**src/rtl/uart_tx_queue_pkg.sv**
```systemverilog
// Shared types and defaults for the UART transmit queue: launch FSM states
// and the default acknowledge timeout.
package uart_tx_queue_pkg;

   typedef enum logic [1:0] {
      ST_IDLE      = 2'd0,
      ST_LAUNCH    = 2'd1,
      ST_WAIT_BUSY = 2'd2,
      ST_WAIT_DONE = 2'd3
   } txq_state_e;

   localparam int TXQ_DEPTH_DEFAULT       = 16;
   localparam int TXQ_ADDR_W_DEFAULT      = 4;
   localparam int TXQ_ACK_TIMEOUT_DEFAULT = 255;
   localparam int TXQ_DATA_W              = 8;

endpackage

```
**src/rtl/uart_tx_queue_sync_fifo.sv**
```systemverilog
// Synchronous byte FIFO with registered occupancy flags and a sticky
// overflow flag; read data is the entry at the read pointer (show-ahead).
module sync_fifo
   import uart_tx_queue_pkg::*;
#(
   parameter int DEPTH  = TXQ_DEPTH_DEFAULT,
   parameter int ADDR_W = TXQ_ADDR_W_DEFAULT,
   parameter int WIDTH  = TXQ_DATA_W
) (
   input  logic              clk,
   input  logic              reset,
   input  logic              wr_en,
   input  logic [WIDTH-1:0]  wr_data,
   input  logic              rd_en,
   output logic [WIDTH-1:0]  rd_data,
   output logic              full,
   output logic              empty,
   output logic [ADDR_W:0]   count,
   output logic              overflow
);

   logic [WIDTH-1:0] mem_q [DEPTH];
   logic [ADDR_W-1:0] wr_ptr_q, wr_ptr_d;
   logic [ADDR_W-1:0] rd_ptr_q, rd_ptr_d;
   logic [ADDR_W:0]   count_q, count_d;
   logic              full_q, full_d;
   logic              empty_q, empty_d;
   logic              overflow_q, overflow_d;
   logic              wr_ok, rd_ok;

   // A write while full is refused even if a pop frees a slot this cycle.
   assign wr_ok = wr_en & ~full_q;
   assign rd_ok = rd_en & ~empty_q;

   always_comb begin
      wr_ptr_d   = wr_ptr_q;
      rd_ptr_d   = rd_ptr_q;
      count_d    = count_q;
      overflow_d = overflow_q | (wr_en & full_q);
      if (wr_ok) wr_ptr_d = wr_ptr_q + ADDR_W'(1);
      if (rd_ok) rd_ptr_d = rd_ptr_q + ADDR_W'(1);
      case ({wr_ok, rd_ok})
         2'b10:   count_d = count_q + (ADDR_W+1)'(1);
         2'b01:   count_d = count_q - (ADDR_W+1)'(1);
         default: count_d = count_q;
      endcase
      full_d  = (count_d == (ADDR_W+1)'(DEPTH));
      empty_d = (count_d == '0);
   end

   always_ff @(posedge clk) begin
      if (reset) begin
         wr_ptr_q   <= '0;
         rd_ptr_q   <= '0;
         count_q    <= '0;
         full_q     <= 1'b0;
         empty_q    <= 1'b1;
         overflow_q <= 1'b0;
      end else begin
         wr_ptr_q   <= wr_ptr_d;
         rd_ptr_q   <= rd_ptr_d;
         count_q    <= count_d;
         full_q     <= full_d;
         empty_q    <= empty_d;
         overflow_q <= overflow_d;
      end
   end

   // Storage needs no reset; the pointers define what is valid.
   always_ff @(posedge clk) begin
      if (!reset && wr_ok) mem_q[wr_ptr_q] <= wr_data;
   end

   assign rd_data  = mem_q[rd_ptr_q];
   assign full     = full_q;
   assign empty    = empty_q;
   assign count    = count_q;
   assign overflow = overflow_q;

endmodule

```
**src/rtl/uart_tx_queue.sv**
```systemverilog
// Byte queue and launch controller in front of the UART transmitter: pops one
// byte, pulses tx_activate, then paces frames using the transmitter's tx_busy.
module uart_tx_queue
   import uart_tx_queue_pkg::*;
#(
   parameter int DEPTH       = TXQ_DEPTH_DEFAULT,
   parameter int ADDR_W      = TXQ_ADDR_W_DEFAULT,
   parameter int ACK_TIMEOUT = TXQ_ACK_TIMEOUT_DEFAULT
) (
   input  logic              clk,
   input  logic              reset,
   input  logic              wr_en,
   input  logic [7:0]        wr_data,
   output logic              full,
   output logic              empty,
   output logic [ADDR_W:0]   count,
   output logic              overflow,
   output logic              ack_timeout,
   input  logic              tx_busy,
   output logic [7:0]        tx_data,
   output logic              tx_activate
);

   localparam int TMR_W = $clog2(ACK_TIMEOUT + 1);

   txq_state_e       state_q, state_d;
   logic [7:0]       tx_data_q, tx_data_d;
   logic             tx_activate_q, tx_activate_d;
   logic [TMR_W-1:0] timer_q, timer_d, timer_inc;
   logic             ack_timeout_q, ack_timeout_d;
   logic             pop;
   logic [7:0]       fifo_rd_data;
   logic             fifo_empty;

   sync_fifo #(
      .DEPTH  (DEPTH),
      .ADDR_W (ADDR_W),
      .WIDTH  (8)
   ) u_fifo (
      .clk      (clk),
      .reset    (reset),
      .wr_en    (wr_en),
      .wr_data  (wr_data),
      .rd_en    (pop),
      .rd_data  (fifo_rd_data),
      .full     (full),
      .empty    (fifo_empty),
      .count    (count),
      .overflow (overflow)
   );

   assign timer_inc = timer_q + TMR_W'(1);

   always_comb begin
      state_d       = state_q;
      tx_data_d     = tx_data_q;
      timer_d       = timer_q;
      ack_timeout_d = ack_timeout_q;
      pop           = 1'b0;
      case (state_q)
         ST_IDLE: begin
            if (!fifo_empty) begin
               pop       = 1'b1;
               tx_data_d = fifo_rd_data;
               state_d   = ST_LAUNCH;
            end
         end
         ST_LAUNCH: begin
            timer_d = '0;
            state_d = ST_WAIT_BUSY;
         end
         ST_WAIT_BUSY: begin
            // A byte that never gets acknowledged is dropped, not retried.
            if (tx_busy) begin
               state_d = ST_WAIT_DONE;
            end else if (timer_inc == TMR_W'(ACK_TIMEOUT)) begin
               ack_timeout_d = 1'b1;
               state_d       = ST_IDLE;
            end else begin
               timer_d = timer_inc;
            end
         end
         ST_WAIT_DONE: begin
            if (!tx_busy) state_d = ST_IDLE;
         end
         default: state_d = ST_IDLE;
      endcase
      // Registered copy of (state == LAUNCH) so the pulse comes straight off a flop.
      tx_activate_d = (state_d == ST_LAUNCH);
   end

   always_ff @(posedge clk) begin
      if (reset) begin
         state_q       <= ST_IDLE;
         tx_data_q     <= 8'h00;
         tx_activate_q <= 1'b0;
         timer_q       <= '0;
         ack_timeout_q <= 1'b0;
      end else begin
         state_q       <= state_d;
         tx_data_q     <= tx_data_d;
         tx_activate_q <= tx_activate_d;
         timer_q       <= timer_d;
         ack_timeout_q <= ack_timeout_d;
      end
   end

   assign empty       = fifo_empty;
   assign ack_timeout = ack_timeout_q;
   assign tx_data     = tx_data_q;
   assign tx_activate = tx_activate_q;

endmodule
```
**config.mk**
```make
export PLATFORM = ihp-sg13g2
export DESIGN_NAME = uart_tx_queue
export DESIGN_NICKNAME = d
export VERILOG_FILES = /design/src/rtl/uart_tx_queue_pkg.sv /design/src/rtl/uart_tx_queue_sync_fifo.sv /design/src/rtl/uart_tx_queue.sv
export SDC_FILE = /design/constraint.sdc
export NUM_CORES = 1
export LEC_CHECK = 0
export BUFFER_PORTS_ARGS = -buffer_cell sg13g2_buf_1
export CAP_MARGIN = 30
export CORE_ASPECT_RATIO = 1.4
export CORE_MARGIN = 18
export CORE_UTILIZATION = 45
export DETAILED_ROUTE_END_ITERATION = 16
export PLACE_DENSITY = 0.67
export SYNTH_ARGS = -nofsm -noshare
export SYNTH_HDL_FRONTEND = slang
export SYNTH_SLANG_ARGS = --single-unit
```
**constraint.sdc**
```tcl
create_clock -name clk -period 1.05 [get_ports clk]
set_clock_uncertainty 0.05 [all_clocks]
set_input_delay 0.105 -clock clk [delete_from_list [all_inputs] [get_ports clk]]
set_output_delay 0.105 -clock clk [all_outputs]
set_load 0.01 [all_outputs]
```
==> flow_metrics.py, run 1 <==
metrics = {
    "global_route": {
        "overflow": 0,
        "grt_pass1_wl_um": 38300,
        "grt_max_degree": 17,
        "grt_pass1_vias": 5479,
        "antenna_found_initial": 0,
        "grt_use_total_pct": 7.37,
    },
    "die": {
        "fp.dieH_um": 245,
        "initial_core_util_pct": 45.4,
        "nWellTaps": 0,
        "die_area_um2": 45400,
        "row_count": 55,
        "ios": 30,
        "coreArea_um2": 30900,
        "die_x_um": 185,
    },
    "worst_setup_path": {
        "slowest_delay_ns": 0.19,
        "critPathArrivalTime_ns": 1.40,
        "r2r_setup_slack_ns": -0.16,
        "critPathRequiredTime_ns": 1.24,
        "crit_type": "flop to flop",
        "reg2reg_depth": 6,
        "cp_max_fo": 4,
        "cp-end-kind": "flop",
        "path_depth": 6,
        "cp_top_family": "simple AND/OR/NAND/NOR gates",
        "r2r-start": "u_fifo.full",
        "slowest_stage": "nor2b_2",
        "start_kind": "flop",
        "path_cells": "nand2b_2 -> nor3_2 -> nor2b_2 -> nand3_1 -> buf_2 -> mux2_1",
        "path_buf_inv": 1,
        "rr_endpoint": "u_fifo.mem_q[12][0]",
    },
    "run_status": {
        "outcome": "finished with violations",
        "failed_checks": "fanout limit, setup timing",
    },
    "synth": {
        "synth-seq-area-share_pct": 57.2,
        "synth.cell_area_um2": 14100,
        "yosys-top-cells-count": "dfrbpq_1, mux2_1, mux4_1, nor2_1, nand2_1",
        "synth.distinct_cells": 35,
        "synth_area_per_cell_um2": 25.1,
        "synth.top_cell.area_share_pct": 57.2,
        "yosys-top-cells-area": "dfrbpq_1, mux2_1, mux4_1",
        "synth-seq-cells": 164,
        "yosysTopAreaCell": "dfrbpq_1",
        "yosys_warnings": 1,
        "synth_most_common_cell": "dfrbpq_1",
        "syn_inst": 560,
        "synthFlopType": "dfrbpq_1",
    },
    "clock_tree": {
        "clk_latency_ns": 0.37,
        "htreeDepth": 5,
        "cts.sinks": 164,
        "clock_path_buffers": 3,
        "clk_pin_slew_ns": 0.03,
        "cts_tree": "done",
        "cts_root_buf": "buf_8",
        "numCtsBuffers": 49,
    },
    "min_path": {
        "holdPathEnd": "u_fifo.mem_q[0][7]",
        "holdPathStages": 3,
        "hold_start": "wr_data[7]",
        "min_path_type": "input pin to flop",
    },
    "sta": {
        "period_share_pct": 115,
        "tightest_slew_ns": 0.271,
        "max_freq_ghz": 0.830,
        "slew_headroom_pct": 89.2,
        "drv_fanout": 1,
        "hold_viol_final": 0,
        "rsz0062_at_grt": "true",
        "finalWorstSetupSlack_ns": -0.155,
        "fin_crit_ns": 1.21,
        "setup_violations": 152,
        "fin_hold_ws_ns": 0.0541,
        "slew_viol_final": 0,
    },
    "detailed_routing": {
        "first_pass_iters": 4,
        "ant_nets": 0,
        "vias": 5010,
        "drt-total-wl_um": 24500,
        "drc": 0,
        "wire_per_inst_um": 28.1,
        "drt_iter0_markers": 317,
        "vias_per_cell": 5.73,
    },
    "layout": {
        "design_area_um2": 18400,
        "drive_above_1_share_pct": 18.4,
        "nets": 882,
        "n_fill_cell": 1473,
        "diodes": 0,
        "syn_to_final_growth_pct": 31.1,
    },
    "power": {
        "ir_drop_v": 0.0183,
        "p_leak_uw": 0.932,
        "p_per_area_nw_per_um2": 1080,
    },
    "place": {
        "port_buffers": 29,
        "gp_congestion": 0.450,
        "dp_hpwl_um": 18200,
        "post_dp_cell_area_um2": 16100,
    },
    "job": {
        "drv_cap": 0,
    },
}
-- power by group --
part	internal, uW	switching, uW
clock network	4550	2040
registers	9660	347
logic	2000	1350
total	16200	3740
-- kinds of logic (layout without fill, tap and decap cells) --
group | after synthesis | after routing | share of synthesized area, %
XOR/XNOR | 15 | 15 | 1.55
buffers and inverters | 66 | 217 | 4.22
other | 1 | 164 | 0.0516
AND/OR/NAND/NOR | 115 | 115 | 7.20
flip-flops | 164 | 164 | 57.2
AO/OA/AOI/OAI | 27 | 27 | 1.92
multiplexers | 172 | 172 | 27.9
-- worst max-delay path by stage --
stage,from,end,slack [ns]
final,u_fifo.full,u_fifo.mem_q[12][0],-0.16
after global routing,u_fifo.full,u_fifo.mem_q[12][0],-0.22
after CTS,u_fifo.full,u_fifo.mem_q[11][2],-0.14
after detailed placement,wr_en,u_fifo.full,-0.18
after global placement,wr_en,u_fifo.mem_q[13][6],-0.15
after floorplan,state_q[1],u_fifo.full,-0.08
-- final cells by class --
| cell class | instances | area [um2] | share of cell area (%) |
|---|---|---|---|
| clock inverter | 4 | 21.8 | 0.118 |
| tie | 164 | 1190 | 6.46 |
| sequential | 164 | 8050 | 43.7 |
| clock buffer | 51 | 1520 | 8.24 |
| multi-input combinational | 329 | 5600 | 30.4 |
| timing repair buffer | 156 | 2000 | 10.9 |
| inverter | 6 | 45.4 | 0.246 |
-- worst min-delay path: stages --
cell    delay, ns
buf_1        0.06
buf_1        0.14
mux2_1       0.14
-- layer usage --
metal,routed length [um],global-route usage (%),up-vias
Metal4,306,0.124,0
Metal1,-,-,2639
Metal5,0,0,-
Metal2,14500,19.4,2321
Metal3,9770,10.8,50
-- stage by stage --
step	setup WS (ns)	std cells	TNS (ns)	total power [uW]	utilization, %
after floorplan	-0.0770	723	-0.203	12200	-
after global placement	-0.147	793	-10.61	12900	52.1
after detailed placement	-0.181	793	-13.14	13000	52.1
after CTS	-0.142	865	-13.77	19700	58.5
after global routing	-0.221	874	-23.82	20600	59.5
final	-0.155	874	-14.22	19900	59.5
-- sequential cells by signal (all words and copies together), names as in the netlist --
name / cells
u_fifo.mem_q: 128
timer_q: 8
tx_activate: 1
u_fifo.count: 5
u_fifo.empty: 1
state_q: 2
tx_data: 8
ack_timeout: 1
u_fifo.wr_ptr_q: 4
u_fifo.rd_ptr_q: 4
u_fifo.full: 1
u_fifo.overflow: 1
-- layout by cell type, fill, tap and decap left out, types with 2 or more instances in the layout --
cell	n
inv_1	9
a21oi_2	9
nand3_1	8
buf_1	89
xnor2_1	5
nand3b_1	3
xor2_1	10
buf_16	22
nor2_2	12
buf_2	19
nor4_1	2
a221oi_1	3
and2_1	5
buf_4	5
buf_8	63
mux4_1	40
dfrbpq_2	6
or2_1	3
nor3_2	4
nor2b_2	5
o21ai_1	5
nand2b_2	2
and3_1	3
mux2_1	132
dlygate4sd3_1	9
nor2b_1	3
nor2_1	19
nand2_2	12
tiehi	164
a21o_1	2
nand2_1	19
nand2b_1	4
nand4_1	6
a21oi_1	7
dfrbpq_1	158
-- what timing repair did --
item	in CTS	in global routing
hold endpoints to repair	25	0
setup buffers	8	9
pin swaps	23	23
hold buffers	9	0
endpoints found under the setup margin	154	158
resized for setup	38	43
Power figures use the tool's default switching activity.
==> inputs of run 2 (changes only) <==
Settings changed: RECOVER_POWER set to 100.
==> flow_metrics.py, run 2 (same netlist as run 1, synthesis figures left out) <==
metrics = {
    "run_status": {
        "outcome": "finished with violations",
        "failed_checks": "fanout limit, setup timing",
    },
    "clock_tree": {
        "clock_path_buffers": 3,
        "cts.sinks": 164,
        "cts_tree": "done",
        "clk_pin_slew_ns": 0.03,
        "clk_latency_ns": 0.37,
        "cts_root_buf": "buf_8",
        "numCtsBuffers": 49,
        "htreeDepth": 5,
    },
    "die": {
        "ios": 30,
        "fp.dieH_um": 245,
        "die_x_um": 185,
        "die_area_um2": 45400,
        "row_count": 55,
        "coreArea_um2": 30900,
        "nWellTaps": 0,
        "initial_core_util_pct": 45.4,
    },
    "worst_setup_path": {
        "cp_max_fo": 4,
        "rr_endpoint": "u_fifo.mem_q[12][0]",
        "critPathArrivalTime_ns": 1.40,
        "slowest_delay_ns": 0.19,
        "r2r-start": "u_fifo.full",
        "start_kind": "flop",
        "critPathRequiredTime_ns": 1.24,
        "reg2reg_depth": 6,
        "crit_type": "flop to flop",
        "crit_start": "u_fifo.full",
        "r2r_setup_slack_ns": -0.16,
        "cp-end-kind": "flop",
        "path_cells": "nand2b_2 -> nor3_2 -> nor2b_2 -> nand3_1 -> buf_2 -> mux2_1",
        "crit_end": "u_fifo.mem_q[12][0]",
        "slowest_stage": "nor2b_2",
    },
    "place": {
        "dp_hpwl_um": 18200,
        "port_buffers": 29,
        "gp_congestion": 0.450,
        "post_dp_cell_area_um2": 16100,
    },
    "layout": {
        "design_area_um2": 18400,
        "nets": 882,
        "syn_to_final_growth_pct": 30.9,
        "final_common_cell": "tiehi",
        "final_cell_mix": "tiehi, dfrbpq_1, mux2_1",
        "drive_above_1_share_pct": 18.0,
        "n_fill_cell": 1476,
        "regMostFlops": "u_fifo.mem_q",
        "diodes": 0,
        "largest_reg_flops": 128,
        "utilization_pct": 59.5,
    },
    "sta": {
        "period_share_pct": 115,
        "setup_violations": 154,
        "fin_crit_ns": 1.21,
        "slew_viol_final": 0,
        "slew_headroom_pct": 89.4,
        "tightest_slew_ns": 0.267,
        "tns_ns": -14.36,
        "drv_fanout": 1,
        "max_freq_ghz": 0.830,
        "hold_viol_final": 0,
        "rsz0062_at_grt": "true",
        "finalWorstSetupSlack_ns": -0.155,
    },
    "detailed_routing": {
        "vias_per_cell": 5.73,
        "ant_nets": 0,
        "drc": 0,
        "drt_iter0_markers": 333,
        "first_pass_iters": 4,
        "drt-total-wl_um": 24500,
        "vias": 5008,
        "wire_per_inst_um": 28.1,
    },
    "job": {
        "drv_cap": 0,
    },
    "global_route": {
        "grt_pass1_wl_um": 38300,
        "overflow": 0,
        "metal2_usage_pct": 19.4,
        "grt_use_total_pct": 7.37,
        "busiest_layer": "Metal2",
        "antenna_found_initial": 0,
        "gr-usage-metal4_pct": 0.124,
        "grt_pass1_vias": 5479,
        "use_metal3_pct": 10.8,
        "grt_max_degree": 17,
    },
    "min_path": {
        "min_path_type": "input pin to flop",
    },
    "power": {
        "p_per_area_nw_per_um2": 1080,
        "ir_drop_v": 0.0183,
        "p_leak_uw": 0.932,
    },
}
==> run 2: cell types whose count changed in the layout (fill, tap and decap cells not counted) <==
| cell | before | now |
|---|---|---|
| buf_1 | 89 | 93 |
| buf_2 | 19 | 16 |
| buf_8 | 63 | 62 |
==> run 2: timing repair <==
action	in CTS	in global routing
gates resized for setup	38	43
cloned	0	0
setup buffers	8	9
endpoints found under the setup margin	154	158
hold buffers	9	0
hold endpoints to repair	25	0
pin swaps	23	23
==> run 2: how the worst min path moves through the flow <==
stage | end | slack (ns) | depth (start not counted) | startpoint
detailed placement | u_fifo.overflow | 0.23 | 2 | u_fifo.overflow
global route | u_fifo.mem_q[2][7] | 0.05 | 3 | wr_data[7]
floorplan | state_q[0] | 0.17 | 2 | tx_busy
global placement | ack_timeout | 0.23 | 2 | ack_timeout
CTS | u_fifo.mem_q[0][7] | 0.03 | 3 | wr_data[7]
finish | u_fifo.mem_q[0][7] | 0.05 | 3 | wr_data[7]
==> run 2: critical path, delay by kind of cell, from the launching register on <==
family / cells / cell delay, ns
AND/OR/NAND/NOR: 4 / 0.57
multiplexers: 1 / 0.15
flip-flops: 1 / 0.18
buffers and inverters: 1 / 0.14
==> run 2: cell type report <==
| class | count | area [um2] | share of cell area [%] |
|---|---|---|---|
| Multi-Input combinational cell | 329 | 5600 | 30.4 |
| Sequential cell | 164 | 8050 | 43.7 |
| Inverter | 6 | 45.4 | 0.247 |
| Clock inverter | 4 | 21.8 | 0.118 |
| Clock buffer | 51 | 1520 | 8.25 |
| Timing Repair Buffer | 156 | 1980 | 10.8 |
| Tie cell | 164 | 1190 | 6.47 |
==> run 2: layer usage <==
metal   vias to the layer above  part of all wire [%]  wire length (um)
Metal5                        -                     0                 0
Metal4                        0                   1.2               306
Metal3                       50                    40              9770
Metal2                     2318                    59             14500
Metal1                     2640                     -                 -
==> run 2: power breakdown <==
part | total, uW | internal [uW] | switching (uW)
Clock | 6590 | 4550 | 2040
Sequential | 10000 | 9660 | 347
Combinational | 3310 | 1960 | 1340
Total | 19900 | 16200 | 3730
==> run 2: per-stage QoR <==
| step | hold slack (ns) | setup slack [ns] | total power (uW) | instances |
|---|---|---|---|---|
| final | 0.0541 | -0.155 | 19900 | 874 |
| after global routing | 0.0460 | -0.221 | 20600 | 874 |
| after CTS | 0.0340 | -0.142 | 19700 | 865 |
| after detailed placement | 0.233 | -0.181 | 13000 | 793 |
| after global placement | 0.228 | -0.147 | 12900 | 793 |
| after floorplan | 0.165 | -0.0770 | 12200 | 723 |
==> inputs of run 3 (changes only) <==
Settings changed: CORE_UTILIZATION 45 to 25, CTS_CLUSTER_SIZE set to 7, PLACE_DENSITY 0.67 to 0.42.
==> flow_metrics.py, run 3 (same netlist as run 1, synthesis figures left out) <==
metrics = {
    "global_route": {
        "grt_pass1_vias": 5513,
        "antenna_found_initial": 0,
        "overflow": 0,
        "grt_pass1_wl_um": 40200,
        "grt_max_degree": 17,
        "grt_use_total_pct": 4.83,
    },
    "power": {
        "ir_drop_v": 0.0141,
        "p_switching_uw": 3760,
        "switching_share_pct": 18.9,
        "p_clk_share_pct": 33.4,
        "internal_power_uw": 16100,
        "seqPwrFrac_pct": 50.2,
        "p_leak_uw": 2.42,
        "pwr-share-comb_pct": 16.5,
        "p_per_area_nw_per_um2": 1090,
    },
    "die": {
        "die_area_um2": 74800,
        "row_count": 73,
        "fp.dieH_um": 317,
        "nWellTaps": 0,
        "ios": 30,
        "coreArea_um2": 55100,
        "die_x_um": 236,
        "initial_core_util_pct": 25.5,
    },
    "sta": {
        "finalWorstSetupSlack_ns": -0.109,
        "max_freq_ghz": 0.863,
        "drv_fanout": 1,
        "fin_crit_ns": 1.16,
        "tightest_slew_ns": 0.215,
        "slew_viol_final": 0,
        "slew_headroom_pct": 91.4,
        "hold_viol_final": 0,
        "setup_violations": 150,
        "period_share_pct": 110,
        "rsz0062_at_grt": "true",
    },
    "layout": {
        "final_common_cell": "tiehi",
        "nets": 869,
        "syn_to_final_growth_pct": 29.7,
        "drive_above_1_share_pct": 17.2,
        "diodes": 0,
        "final_cell_mix": "tiehi, dfrbpq_1, mux2_1",
        "fin_cells": 861,
        "utilization_pct": 33.1,
        "largest_reg_flops": 128,
        "regMostFlops": "u_fifo.mem_q",
    },
    "min_path": {
        "holdPathStages": 3,
        "hold_start": "reset",
        "min_path_type": "input pin to flop",
    },
    "worst_setup_path": {
        "slowest_stage": "dfrbpq_2",
        "start_kind": "flop",
        "crit_type": "flop to flop",
        "cp_top_family": "simple AND/OR/NAND/NOR gates",
        "reg2reg_depth": 7,
        "r2r-start": "u_fifo.full",
        "cp-end-kind": "flop",
        "cp_max_fo": 5,
        "path_buf_inv": 2,
        "critPathArrivalTime_ns": 1.37,
        "path_depth": 7,
        "critPathRequiredTime_ns": 1.26,
        "slowest_delay_ns": 0.18,
        "path_cells": "nand2b_2 -> nor3_2 -> buf_1 -> nand2_2 -> nor2_2 -> buf_8 -> mux2_1",
        "crit_start": "u_fifo.full",
        "r2r_setup_slack_ns": -0.11,
    },
    "clock_tree": {
        "clock_path_buffers": 3,
        "cts_tree": "done",
        "cts.sinks": 164,
        "numCtsBuffers": 49,
        "clk_latency_ns": 0.38,
        "cts_root_buf": "buf_8",
        "htreeDepth": 5,
        "clk_pin_slew_ns": 0.03,
    },
    "detailed_routing": {
        "drc": 0,
        "routed-wl-metal4_um": 75,
        "wire_per_inst_um": 30.1,
        "vias_per_cell": 5.64,
        "ant_nets": 0,
        "vias": 4859,
        "wl_metal3_um": 11000,
        "drt-total-wl_um": 25900,
        "first_pass_iters": 4,
        "wl_metal2_um": 14800,
        "drt_iter0_markers": 175,
    },
    "place": {
        "placed_cells": 787,
        "gp_congestion": 0.445,
        "port_buffers": 29,
        "dp_hpwl_um": 19600,
    },
    "run_status": {
        "failed_checks": "fanout limit, setup timing",
        "outcome": "finished with violations",
    },
    "job": {
        "drv_cap": 0,
    },
}
## run 3: power groups by stage
stage	Combinational (uW)	Clock (uW)	Sequential, uW
floorplan	2190	0	9970
global placement	2950	0	10000
detailed placement	2970	0	10100
CTS	3210	6780	9990
global route	3580	7090	10000
finish	3280	6640	9970
## run 3: path summary, 6_finish.rpt
path / to
min: u_fifo.wr_ptr_q[0]
max reg2reg: u_fifo.mem_q[14][7]
max: u_fifo.mem_q[14][7]
min reg2reg: u_fifo.overflow
## run 3: worst reg2reg max path: cells and delay by family (launching register included)
family | cells | stage delay [ns]
buffers and inverters | 2 | 0.21
muxes | 1 | 0.15
and+or+nand+nor | 4 | 0.44
DFF | 1 | 0.18
## run 3: what timing repair did
action,4_1_cts,5_1_grt
pin swaps,17,8
setup buffers,6,5
setup endpoints to repair,154,161
gates resized for setup,41,25
hold buffers,9,0
endpoints found under the hold margin,24,0
## run 3: per-layer routing
metal   global-route usage [%]  share of wire [%]
Metal5                       0              0.031
Metal4                       0               0.29
Metal3                    7.47                 42
Metal2                    12.3                 57
## run 3: layout make-up
| cell class | instances | area [um2] |
|---|---|---|
| clock buffer | 51 | 1520 |
| clock inverter | 4 | 21.8 |
| fill | 3525 | 36900 |
| inverter | 6 | 34.5 |
| multi-input combinational | 329 | 5590 |
| sequential | 164 | 8040 |
| tie | 164 | 1190 |
| timing repair buffer | 143 | 1830 |
## run 3: through the flow
stage | TNS, ns | hold slack, ns | power (uW) | area, um2 | setup WS, ns
after floorplan | -0.203 | 0.165 | 12200 | 15400 | -0.0770
after global placement | -17.31 | 0.220 | 13000 | 16100 | -0.149
after detailed placement | -18.48 | 0.227 | 13000 | 16100 | -0.172
after CTS | -14.73 | 0.0102 | 20000 | 18100 | -0.159
after global routing | -24.41 | 0.0208 | 20700 | 18200 | -0.234
final | -9.52 | 0.0208 | 19900 | 18200 | -0.109
